**src/rtl/carry_skip_16bit.sv**
```systemverilog
// carry_skip_16bit: registered 16-bit a+b+cin built from four 4-bit ripple blocks with carry-skip muxes
module carry_skip_16bit (
  input  logic        clk,
  input  logic        rst_n,
  input  logic [15:0] a,
  input  logic [15:0] b,
  input  logic        cin,
  output logic [15:0] sum,
  output logic        cout
);
  logic [15:0] w_p;
  logic [15:0] w_g;
  logic [15:0] w_s;
  logic [4:0]  w_bc;
  logic        w_r;
  logic [15:0] r_sum;
  logic        r_cout;
  assign w_p = a ^ b;
  assign w_g = a & b;
  // w_bc[k] is the carry into block k; a fully propagating block forwards it unchanged
  always_comb begin
    w_bc = {4'b0, cin};
    w_s = '0;
    w_r = 1'b0;
    for (int k = 0; k < 4; k++) begin
      w_r = w_bc[k];
      for (int i = 0; i < 4; i++) begin
        w_s[4*k+i] = w_p[4*k+i] ^ w_r;
        w_r = w_g[4*k+i] | (w_p[4*k+i] & w_r);
      end
      w_bc[k+1] = (&w_p[4*k +: 4]) ? w_bc[k] : w_r;
    end
  end
  always_ff @(posedge clk or negedge rst_n) begin
    if (!rst_n) begin
      r_sum  <= '0;
      r_cout <= 1'b0;
    end else begin
      r_sum  <= w_s;
      r_cout <= w_bc[4];
    end
  end
  assign sum  = r_sum;
  assign cout = r_cout;
endmodule

```
**config.mk**
```make
export PLATFORM = ihp-sg13g2
export DESIGN_NAME = carry_skip_16bit
export DESIGN_NICKNAME = d
export VERILOG_FILES = /design/src/rtl/carry_skip_16bit.sv
export SDC_FILE = /design/constraint.sdc
export NUM_CORES = 1
export LEC_CHECK = 0
export ABC_AREA = 0
export BUFFER_PORTS_ARGS = -buffer_cell sg13g2_buf_2
export CAP_MARGIN = 40
export CORE_MARGIN = 30
export CORE_UTILIZATION = 53
export CTS_BUF_LIST = sg13g2_buf_2 sg13g2_buf_4 sg13g2_buf_8
export DETAILED_ROUTE_END_ITERATION = 8
export PLACE_DENSITY_LB_ADDON = 0.1
export SKIP_LAST_GASP = 1
export SLEW_MARGIN = 15
export SYNTH_ARGS = -nofsm -noshare
export SYNTH_HDL_FRONTEND = slang
export SYNTH_SLANG_ARGS = --single-unit
```
**constraint.sdc**
```tcl
create_clock -name clk -period 1.45 [get_ports clk]
set_input_delay 0 -clock clk [delete_from_list [all_inputs] [get_ports clk]]
set_output_delay 0 -clock clk [all_outputs]
set_load 0.02 [all_outputs]
```
==> results of run 1 <==
sequential cells by signal, indices dropped and copies added (netlist names):
signal	count
sum	16
cout	1
logic make-up after synthesis:
group / after synthesis
flops: 17
simple gates: 78
xor+xnor: 30
buf+inv: 8
compound gates: 31
path summary, 6_finish.rpt:
| path | start | end | slack, ps | cells after the start |
|---|---|---|---|---|
| min in group asynchronous | rst_n | sum[0]$_DFF_PN0_ | 350 | 2 |
| max in group asynchronous | rst_n | sum[1]$_DFF_PN0_ | 820 | 3 |
| setup / recovery | cin | sum[15]$_DFF_PN0_ | 220 | 9 |
| hold / removal | b[15] | cout$_DFF_PN0_ | 20 | 3 |
metrics by stage:
| stage | area [um^2] | setup slack, ps | power [mW] | cells | hold WS [ps] |
|---|---|---|---|---|---|
| final | 2957 | 216.5 | 1.333 | 225 | 20.95 |
| after global routing | 2957 | 145.3 | 1.395 | 225 | 19.33 |
| after CTS | 2941 | 226.6 | 1.337 | 224 | 6.148 |
| after detailed placement | 2863 | 38.73 | 1.162 | 215 | 179.4 |
| after global placement | 2863 | 154.4 | 1.149 | 215 | 172.0 |
| after floorplan | 2419 | 324.8 | 0.9895 | 164 | 83.52 |
cell type report:
class	count	area, um^2
Clock buffer	5	45.36
Sequential cell	17	832.8
Clock inverter	3	16.33
Inverter	6	32.66
Timing Repair Buffer	55	509.8
Fill cell	225	1361
Multi-Input combinational cell	139	1520
what timing repair did:
item                                   in CTS  in global routing
setup buffers                               0                  0
setup endpoints to repair                   0                  0
hold buffers                                1                  1
endpoints found under the hold margin       1                  1
critical path, cell delays in order:
cell	delay, ps
buf_2	70
a21oi_2	80
or3_2	210
a22oi_1	160
a22oi_1	190
or3_1	230
a21oi_2	110
nor3_1	80
nor4_2	150
Yosys cell counts:
| library cell | instances |
|---|---|
| and2_1 | 5 |
| a21o_1 | 6 |
| dfrbpq_1 | 17 |
| xnor2_1 | 22 |
| or3_1 | 3 |
| nor4_2 | 2 |
| a22oi_1 | 7 |
| a221oi_1 | 4 |
| nand2b_1 | 4 |
| o21ai_1 | 7 |
| nor2b_1 | 2 |
| nor2_1 | 17 |
| nand3_1 | 9 |
| a21oi_2 | 3 |
| or4_1 | 2 |
| and4_1 | 1 |
| buf_2 | 1 |
| buf_8 | 1 |
| or2_1 | 2 |
| a21oi_1 | 4 |
| and3_1 | 2 |
| nor3_2 | 1 |
| inv_1 | 6 |
| nor4_1 | 2 |
| nand2_1 | 12 |
| or3_2 | 1 |
| nor3_1 | 13 |
| xor2_1 | 8 |
power by group through the flow:
stage | clock network [mW] | logic, mW | registers (mW)
after floorplan | 0 | 0.171 | 0.819
after global placement | 0 | 0.386 | 0.763
after detailed placement | 0 | 0.398 | 0.763
after CTS | 0.181 | 0.401 | 0.755
after global routing | 0.199 | 0.437 | 0.758
final | 0.179 | 0.400 | 0.755
placed cells by master, fill, tap and decap left out, types with 8 or more instances in the layout:
cell type | Yosys | routed
buf_2 | 1 | 56
dfrbpq_1 | 17 | 17
inv_1 | 6 | 9
nand2_1 | 12 | 12
nand3_1 | 9 | 9
nor2_1 | 17 | 17
nor3_1 | 13 | 13
xnor2_1 | 22 | 22
xor2_1 | 8 | 8
metal layers:
layer / global-route usage / share of wire / wire [um] / vias to the layer above
Metal3: 0.06880 / 0.40 / 2273 / 24
Metal5: 0 / 0 / 0 / -
Metal1: - / - / - / 710
Metal4: 0 / 0.018 / 102 / 0
Metal2: 0.1283 / 0.58 / 3341 / 584
==> key figures, run 1 <==
Finish
  • Area Growth Syn to Fin: 22.28%
  • Final nets: approximately 260
  • Final Util: 0.6849
  • Share of layout cells above drive strength 1: 0.2800
  • Diode count: 0

Pwr
  • Pint: ~0.99 mW
  • P_leak: 101.1 nW
  • Sequential power share: 0.566
  • Worst VDD drop: around 5.6 mV
  • Clock network fraction of design power: 0.134
  • Pwr dens: approximately 450 nW/um^2
  • Sw Share: 0.2607
  • Combinational power share: 0.300
  • Net load switching power: about 0.35 mW

Setup path
  • Arrival @ worst endpoint: between 1000 and 1500 ps
  • CP Class: in -> reg
  • Startpoint Class: input pin
  • Critical Path End Type: register
  • Worst Path Required: 1490 ps
  • Critical path peak fanout: 4

STA
  • Max-fanout violation count: 0
  • Max Clk Rate: between 0.8 and 0.9 GHz
  • Min cycle time layout: approximately 1200 ps
  • Max-slew headroom: 0.8843
  • Worst Max-Slew Pin Slew: slightly below 300 ps
  • RSZ-0062 raised after global routing: false
  • Final Hold Viols: 0
  • Final worst-path cycle share: 0.8507
  • Slew Viols, Final: 0
  • Setup TNS: 0 ps
  • Setup-failing EPs final: 0

Yosys
  • Synthesized area: 2419 um^2
  • Yosys top cell by area: dfrbpq_1
  • Synth unique cells: 28
  • Top cells by area, synth: dfrbpq_1 34%, xnor2_1 13%, nor2_1 5.1%
  • Largest family of logic cells by synthesized area: simple AND/OR/NAND/NOR gates
  • Number of synthesized register bits: 17
  • Simple-gate share of the synthesized area: 0.3024
  • Warnings, synthesis: 1
  • Xor/xnor share of the synthesized area: 0.1801
  • Synth Area per Inst: 14.75 um^2
  • Post-Syn Instances: about 160
  • Post-synthesis sequential area ratio: 0.3444
  • Compound-gate portion of the synthesized area: 0.1462
  • Multiplexer share of the synthesized area: 0
  • Syn Nets: ~200
  • Post-synth top area share: 0.3444

Routing
  • ANT nets after route: 0
  • Vias per cell: about 5.9
  • Drt initial violations: 47
  • Via count: 1318
  • Final WL: 5717 um
  • TritonRoute pass-1 iters: 4
  • WL/cell: roughly 25 um
  • DRC Markers: 0

Clock tree
  • Root Driver: buf_2
  • Num CTS Buffers: 5
  • Reg clk slew, reported paths: 50 ps
  • # H-tree levels: 2
  • Clock buffer depth: 2
  • TritonCTS clock tree: done
  • Total clock sinks: 17
  • Post-CTS sizing: 0

Global route
  • Largest net degree at the start of global routing: 9
  • Vias in the first global route: 1302
  • Initial antenna violation count: 0
  • GRT Residual Overflow: 0
  • Global-route wire length before repair: 8553 um
  • Total track usage: 0.04755

Floorplan
  • Die area: between 15000 and 20000 um^2
  • I/O pins: 52
  • Placement Rows: 17
  • Initial Utilization: 0.5601
  • Die width: between 100 and 150 um
  • Core ar.: approximately 4300 um^2
  • Die height: between 100 and 150 um
  • Tapcell Cnt: 0

Run
  • Maxcap violations: 0

Placement
  • Hpwl dp: between 4000 and 5000 um
  • Routability Congestion: 0.5363
  • IO Port Bufs: 51

Outcome
  • Status: complete, no violations

Worst hold path
  • Worst Hold Class: in -> reg
(Power assumes the default switching activity.)
==> run 2, diff against run 1 <==
--- a/config.mk
+++ b/config.mk
@@ -12,7 +12,7 @@
 export CORE_UTILIZATION = 53
 export CTS_BUF_LIST = sg13g2_buf_2 sg13g2_buf_4 sg13g2_buf_8
 export DETAILED_ROUTE_END_ITERATION = 8
-export PLACE_DENSITY_LB_ADDON = 0.1
+export PLACE_DENSITY_LB_ADDON = 0.12
 export SKIP_LAST_GASP = 1
 export SLEW_MARGIN = 15
 export SYNTH_ARGS = -nofsm -noshare
==> run 2 against run 1 <==
  * Die area unchanged
  * Core utilization up 0.38 points
  * Fmax up 3.8%
  * Highest routed layer unchanged
  * First-iteration DRC count up 21%
  * Critical path type unchanged
  * Clock-buffer cell count unchanged
==> key figures, run 2 (synthesized netlist as in run 1, its figures left out) <==
Setup path
  • Startpoint Class: input pin (unchanged)
  • Worst Path Required: 1530 ps (was 1490 ps)
  • Arrival @ worst endpoint: 1270 ps (was 1280 ps)
  • Biggest cell delay along the critical path: 200 ps (was 230 ps)
  • CP Class: in -> reg (unchanged)
  • Critical Path End Type: register (unchanged)
  • Critical Path Slowest Stage Cell: or4_1 (was or3_1)
  • Critical path peak fanout: 4 (unchanged)
  • Crit-path cells: buf_2 -> xnor2_1 -> or4_1 -> a21oi_2 -> a22oi_1 -> nor3_2 -> o21ai_1 -> a221oi_1 -> nor3_1 (was buf_2 -> a21oi_2 -> or3_2 -> a22oi_1 -> a22oi_1 -> or3_1 -> a21oi_2 -> nor3_1 -> nor4_2)

Routing
  • Drt initial violations: 57 (was 47)
  • ANT nets after route: 0 (unchanged)
  • Vias per cell: 5.788 (was 5.858)
  • Final WL: 5610 um (was 5717 um)
  • DRC Markers: 0 (unchanged)
  • TritonRoute pass-1 iters: 4 (unchanged)
  • Via count: 1308 (was 1318)
  • WL/cell: 24.82 um (was 25.41 um)

Clock tree
  • # H-tree levels: 2 (unchanged)
  • Setup bufs post-CTS: 0 (unchanged)
  • Reg clk slew, reported paths: 60 ps (was 50 ps)
  • Num CTS Buffers: 5 (unchanged)
  • Root Driver: buf_2 (unchanged)
  • Total clock sinks: 17 (unchanged)
  • TritonCTS clock tree: done (unchanged)
  • Clock buffer depth: 2 (unchanged)

Global route
  • GRT Residual Overflow: 0 (unchanged)
  • Largest net degree at the start of global routing: 9 (unchanged)
  • Vias in the first global route: 1275 (was 1302)
  • Total track usage: 0.04642 (was 0.04755)
  • Initial antenna violation count: 0 (unchanged)
  • Global-route wire length before repair: 8236 um (was 8553 um)

Finish
  • Most frequent cells in the layout: 56 x buf_2, 22 x xnor2_1, 17 x nor2_1, 17 x dfrbpq_1, 13 x nor3_1 (unchanged)
  • Area Growth Syn to Fin: 22.96% (was 22.28%)
  • Final nets: 260 (was 259)
  • Fill cell count: 233 (was 225)
  • Leading cell type in the layout, fill and taps excluded: buf_2 (unchanged)
  • Final Util: 0.6887 (was 0.6849)
  • Design area: 2974 um^2 (was 2957 um^2)
  • Max reg flops: 16 (unchanged)
  • Diode count: 0 (unchanged)
  • Share of layout cells above drive strength 1: 0.2788 (was 0.2800)

Outcome
  • Status: complete, no violations (unchanged)

Floorplan
  • Die width: 127.6 um (unchanged)
  • Die area: 16270 um^2 (unchanged)
  • Placement Rows: 17 (unchanged)
  • Tapcell Cnt: 0 (unchanged)
  • I/O pins: 52 (unchanged)
  • Core ar.: 4318 um^2 (unchanged)
  • Initial Utilization: 0.5601 (unchanged)
  • Die height: 127.6 um (unchanged)

Worst hold path
  • Worst Hold Class: in -> reg (unchanged)

STA
  • Slew Viols, Final: 0 (unchanged)
  • Max-slew headroom: 0.8843 (about the same)
  • Final Hold Viols: 0 (unchanged)
  • Setup-failing EPs final: 0 (unchanged)
  • Max-fanout violation count: 0 (unchanged)
  • RSZ-0062 raised after global routing: false (unchanged)
  • Max Clk Rate: 0.8413 GHz (was 0.8107 GHz)
  • Min cycle time layout: 1189 ps (was 1233 ps)
  • Final worst-path cycle share: 0.8197 (was 0.8507)
  • Worst Max-Slew Pin Slew: 290.2 ps (was 290.1 ps)
  • Setup TNS: 0 ps (unchanged)
  • Final hold slack: 18.97 ps (was 20.95 ps)

Placement
  • Routability Congestion: 0.5373 (was 0.5363)
  • IO Port Bufs: 51 (unchanged)
  • Post-DP Area: 2863 um^2 (unchanged)
  • Hpwl dp: 4832 um (was 4880 um)

Pwr
  • Pwr dens: 449.1 nW/um^2 (was 450.8 nW/um^2)
  • P_leak: 97.97 nW (was 101.1 nW)
  • Worst VDD drop: 4.728 mV (was 5.556 mV)
  • Overall power: 1.336 mW (was 1.333 mW)

Run
  • Maxcap violations: 0 (unchanged)
-- run 2: cell types whose count changed in the layout (fill, tap and decap cells not counted) --
cell | previous run | this run
dlygate4sd3_1 | 2 | 3
-- run 2: cell type report --
cell class | instances | area [um^2] | area share
multi-input cells | 139 | 1520 | 0.5113
inverters | 6 | 32.66 | 0.01098
repair buffers | 56 | 526.2 | 0.1769
clock inverters | 3 | 16.33 | 0.005491
flip-flops and latches | 17 | 832.8 | 0.2800
clock buffers | 5 | 45.36 | 0.01525
-- run 2: report_power, final --
group / switching (mW) / internal (mW)
logic: 0.227 / 0.172
registers: 0.0130 / 0.740
clock network: 0.109 / 0.0746
total: 0.349 / 0.987
-- run 2: worst max-delay path: cells and delay by family --
kind / cells / cell delay [ps]
compound gates: 4 / 550
xor+xnor: 1 / 170
buf+inv: 1 / 80
simple gates: 3 / 470
-- run 2: per-layer routing --
layer | wire [um] | track usage
Metal2 | 3222 | 0.1237
Metal3 | 2294 | 0.06835
Metal4 | 93 | 0
Metal5 | 0 | 0
-- run 2: worst paths after layout --
kind / start / to / slack, ps / depth (start not counted)
max: a[6] / sum[11]$_DFF_PN0_ / 260 / 9
min: a[15] / cout$_DFF_PN0_ / 20 / 3
max in group asynchronous: rst_n / sum[12]$_DFF_PN0_ / 810 / 3
min in group asynchronous: rst_n / sum[0]$_DFF_PN0_ / 350 / 2
-- run 2: stage by stage --
| step | instances | setup slack [ps] |
|---|---|---|
| 4_1_cts | 225 | 294.5 |
| 3_5_place_dp | 215 | 96.16 |
| 5_1_grt | 226 | 188.6 |
| 6_report | 226 | 261.4 |
| 2_1_floorplan | 164 | 324.8 |
| 3_3_place_gp | 215 | 161.4 |
-- run 2: repair_timing --
item	4_1_cts	5_1_grt
resized for setup	0	0
hold buffers	2	1
hold endpoints to repair	2	1
==> run 3, diff against run 2 <==
--- a/config.mk
+++ b/config.mk
@@ -9,7 +9,7 @@
 export BUFFER_PORTS_ARGS = -buffer_cell sg13g2_buf_2
 export CAP_MARGIN = 40
 export CORE_MARGIN = 30
-export CORE_UTILIZATION = 53
+export CORE_UTILIZATION = 48
 export CTS_BUF_LIST = sg13g2_buf_2 sg13g2_buf_4 sg13g2_buf_8
 export DETAILED_ROUTE_END_ITERATION = 8
 export PLACE_DENSITY_LB_ADDON = 0.12
==> constraint.sdc (replaced) <==
create_clock -name clk -period 1.05 [get_ports clk]
set_input_delay 0 -clock clk [delete_from_list [all_inputs] [get_ports clk]]
set_output_delay 0 -clock clk [all_outputs]
set_load 0.02 [all_outputs]
==> run 3 against run 2 <==
  * The flow now finishes with violations (negative setup slack)
  * Non-clock buffer count rose by 51
  * Via count rose by 14%
  * Routed wire length is 9.1% higher
  * Clock power up 85%
  * Setup slack got worse by 350 ps
  * Sequential power grew 39%
  * Clock-buffer cell count is the same
  * Critical path depth up 1
  * Critical endpoint is now sum[15]$_DFF_PN0_
  * Largest cell class unchanged
==> key figures, run 3 (synthesized netlist as in run 1, its figures left out) <==
Outcome
  • Status: finished, violations left (was complete, no violations)
  • Violated checks: negative setup slack

Worst hold path
  • Worst Hold Class: in -> reg (unchanged)

Finish
  • Final nets: 311 (was 260)
  • Leading cell type in the layout, fill and taps excluded: buf_2 (unchanged)
  • Share of layout cells above drive strength 1: 0.2563 (was 0.2788)
  • Final non-filler cell total: 277 (was 226)
  • Design area: 3451 um^2 (was 2974 um^2)
  • Most frequent cells in the layout: 53 x buf_2, 51 x buf_1, 22 x xnor2_1 (was 56 x buf_2, 22 x xnor2_1, 17 x nor2_1, 17 x dfrbpq_1, 13 x nor3_1)
  • Area Growth Syn to Fin: 42.69% (was 22.96%)
  • Max reg flops: 16 (unchanged)
  • Diode count: 0 (unchanged)

Floorplan
  • Tapcell Cnt: 0 (unchanged)
  • Core ar.: 4801 um^2 (was 4318 um^2)
  • I/O pins: 52 (unchanged)
  • Placement Rows: 18 (was 17)
  • Initial Utilization: 0.5038 (was 0.5601)
  • Die width: 131.0 um (was 127.6 um)
  • Die area: 17160 um^2 (was 16270 um^2)
  • Die height: 131.0 um (was 127.6 um)

Pwr
  • Combinational power share: 0.311 (was 0.299)
  • Pwr dens: 583.5 nW/um^2 (was 449.1 nW/um^2)
  • Pint: 1.498 mW (was 0.9867 mW)
  • Clock network fraction of design power: 0.168 (was 0.137)
  • Worst VDD drop: 9.551 mV (was 4.728 mV)
  • Sequential power share: 0.521 (was 0.564)
  • P_leak: 106.4 nW (was 97.97 nW)
  • Sw Share: 0.2560 (was 0.2612)
  • Net load switching power: 0.5156 mW (was 0.3488 mW)

Clock tree
  • Clock buffer depth: 2 (unchanged)
  • # H-tree levels: 2 (unchanged)
  • Num CTS Buffers: 5 (unchanged)
  • TritonCTS clock tree: done (unchanged)
  • Total clock sinks: 17 (unchanged)
  • Reg clk slew, reported paths: 40 ps (was 60 ps)
  • Root Driver: buf_4 (was buf_2)

Setup path
  • Startpoint Class: input pin (unchanged)
  • Arrival @ worst endpoint: 1190 ps (was 1270 ps)
  • Critical path peak fanout: 4 (unchanged)
  • CP Class: in -> reg (unchanged)
  • Worst Path Required: 1100 ps (was 1530 ps)
  • Critical Path End Type: register (unchanged)

STA
  • RSZ-0062 raised after global routing: true (was false)
  • Worst Max-Slew Pin Slew: 294.8 ps (was 290.2 ps)
  • Slew Viols, Final: 0 (unchanged)
  • Final worst-path cycle share: 1.088
  • Final Hold Viols: 0 (unchanged)
  • Max-slew headroom: 0.8824 (was 0.8843)
  • Final hold slack: 22.30 ps (was 18.97 ps)
  • Min cycle time layout: 1142 ps
  • Setup-failing EPs final: 7 (was 0)
  • Max-fanout violation count: 0 (unchanged)
  • Max Clk Rate: 0.8756 GHz
  • Setup ws final: -92.01 ps (was 261.4 ps)

Placement
  • Hpwl dp: 5175 um (was 4832 um)
  • Post-DP Area: 3208 um^2 (was 2863 um^2)
  • Dpl cells: 262 (was 215)
  • Routability Congestion: 0.5308 (was 0.5373)
  • IO Port Bufs: 51 (unchanged)

Global route
  • Vias in the first global route: 1498 (was 1275)
  • Initial antenna violation count: 0 (unchanged)
  • Largest net degree at the start of global routing: 9 (unchanged)
  • GRT Residual Overflow: 0 (unchanged)
  • Total track usage: 0.04852 (was 0.04642)
  • Global-route wire length before repair: 9511 um (was 8236 um)

Routing
  • Vias per cell: 5.404 (was 5.788)
  • WL/cell: 22.10 um (was 24.82 um)
  • Drt initial violations: 66 (was 57)
  • DRC Markers: 0 (unchanged)
  • TritonRoute pass-1 iters: 4 (unchanged)
  • ANT nets after route: 0 (unchanged)
  • Via count: 1497 (was 1308)
  • Final WL: 6122 um (was 5610 um)

Run
  • Maxcap violations: 0 (unchanged)
==> run 3: changes by cell type in the layout (fill, tap and decap cells not counted) <==
cell	delta
nor2_1	-3
buf_16	+2
buf_1	+49
buf_2	-3
dlygate4sd3_1	-2
nor2_2	+3
buf_4	+5
nor3_2	+1
nor3_1	-1
==> run 3: per-stage QoR <==
stage / setup slack [ps] / power (mW) / TNS [ps] / utilization
global route: -183.3 / 2.118 / -1222 / 0.7188
finish: -92.01 / 2.014 / -445.8 / 0.7188
global placement: -192.2 / 1.633 / -1514 / 0.6682
detailed placement: -292.2 / 1.655 / -2275 / 0.6682
floorplan: -69.98 / 1.367 / -247.2 / -
CTS: -53.03 / 2.013 / -199.8 / 0.7041
==> run 3: final cells by class <==
cell class	count	area, um^2
multi-input cells	139	1539
fillers	242	1350
repair buffers	107	958.0
flip-flops and latches	17	832.8
clock buffers	5	72.58
inverters	6	32.66
clock inverters	3	16.33
==> run 3: worst max-delay path: stages <==
cell	delay, ps
buf_2	60
xnor2_1	100
or4_1	220
a21oi_2	90
a22oi_1	120
buf_1	100
or3_1	170
a21oi_2	110
nor3_1	70
nor4_2	140
==> run 3: repair_timing <==
item / in CTS / in global routing
setup endpoints to repair: 7 / 10
hold endpoints to repair: 1 / 0
pin swaps: 11 / 18
setup buffers: 1 / 6
gates resized for setup: 6 / 4
hold buffers: 1 / 0
==> run 3: path summary, 6_finish.rpt <==
| check | startpoint | endpoint | slack, ps | cells after the start |
|---|---|---|---|---|
| worst max-delay path | a[4] | sum[15]$_DFF_PN0_ | -90 | 10 |
| worst min-delay path | b[15] | cout$_DFF_PN0_ | 20 | 3 |
| max in group asynchronous | rst_n | cout$_DFF_PN0_ | 410 | 3 |
| min in group asynchronous | rst_n | sum[0]$_DFF_PN0_ | 350 | 2 |
==> run 3: power groups by stage <==
stage / sequential (mW) / clock (mW) / combinational, mW
after global routing: 1.06 / 0.378 / 0.684
after CTS: 1.05 / 0.349 / 0.615
after detailed placement: 1.06 / 0 / 0.598
after global placement: 1.05 / 0 / 0.579
after floorplan: 1.13 / 0 / 0.236
final: 1.05 / 0.339 / 0.625
==> run 3: layer usage <==
| layer | up-vias | routed length, um | track usage |
|---|---|---|---|
| Metal1 | 818 | - | - |
| Metal5 | - | 0 | 0 |
| Metal4 | 0 | 189 | 0 |
| Metal3 | 31 | 2379 | 0.07108 |
| Metal2 | 648 | 3553 | 0.1298 |
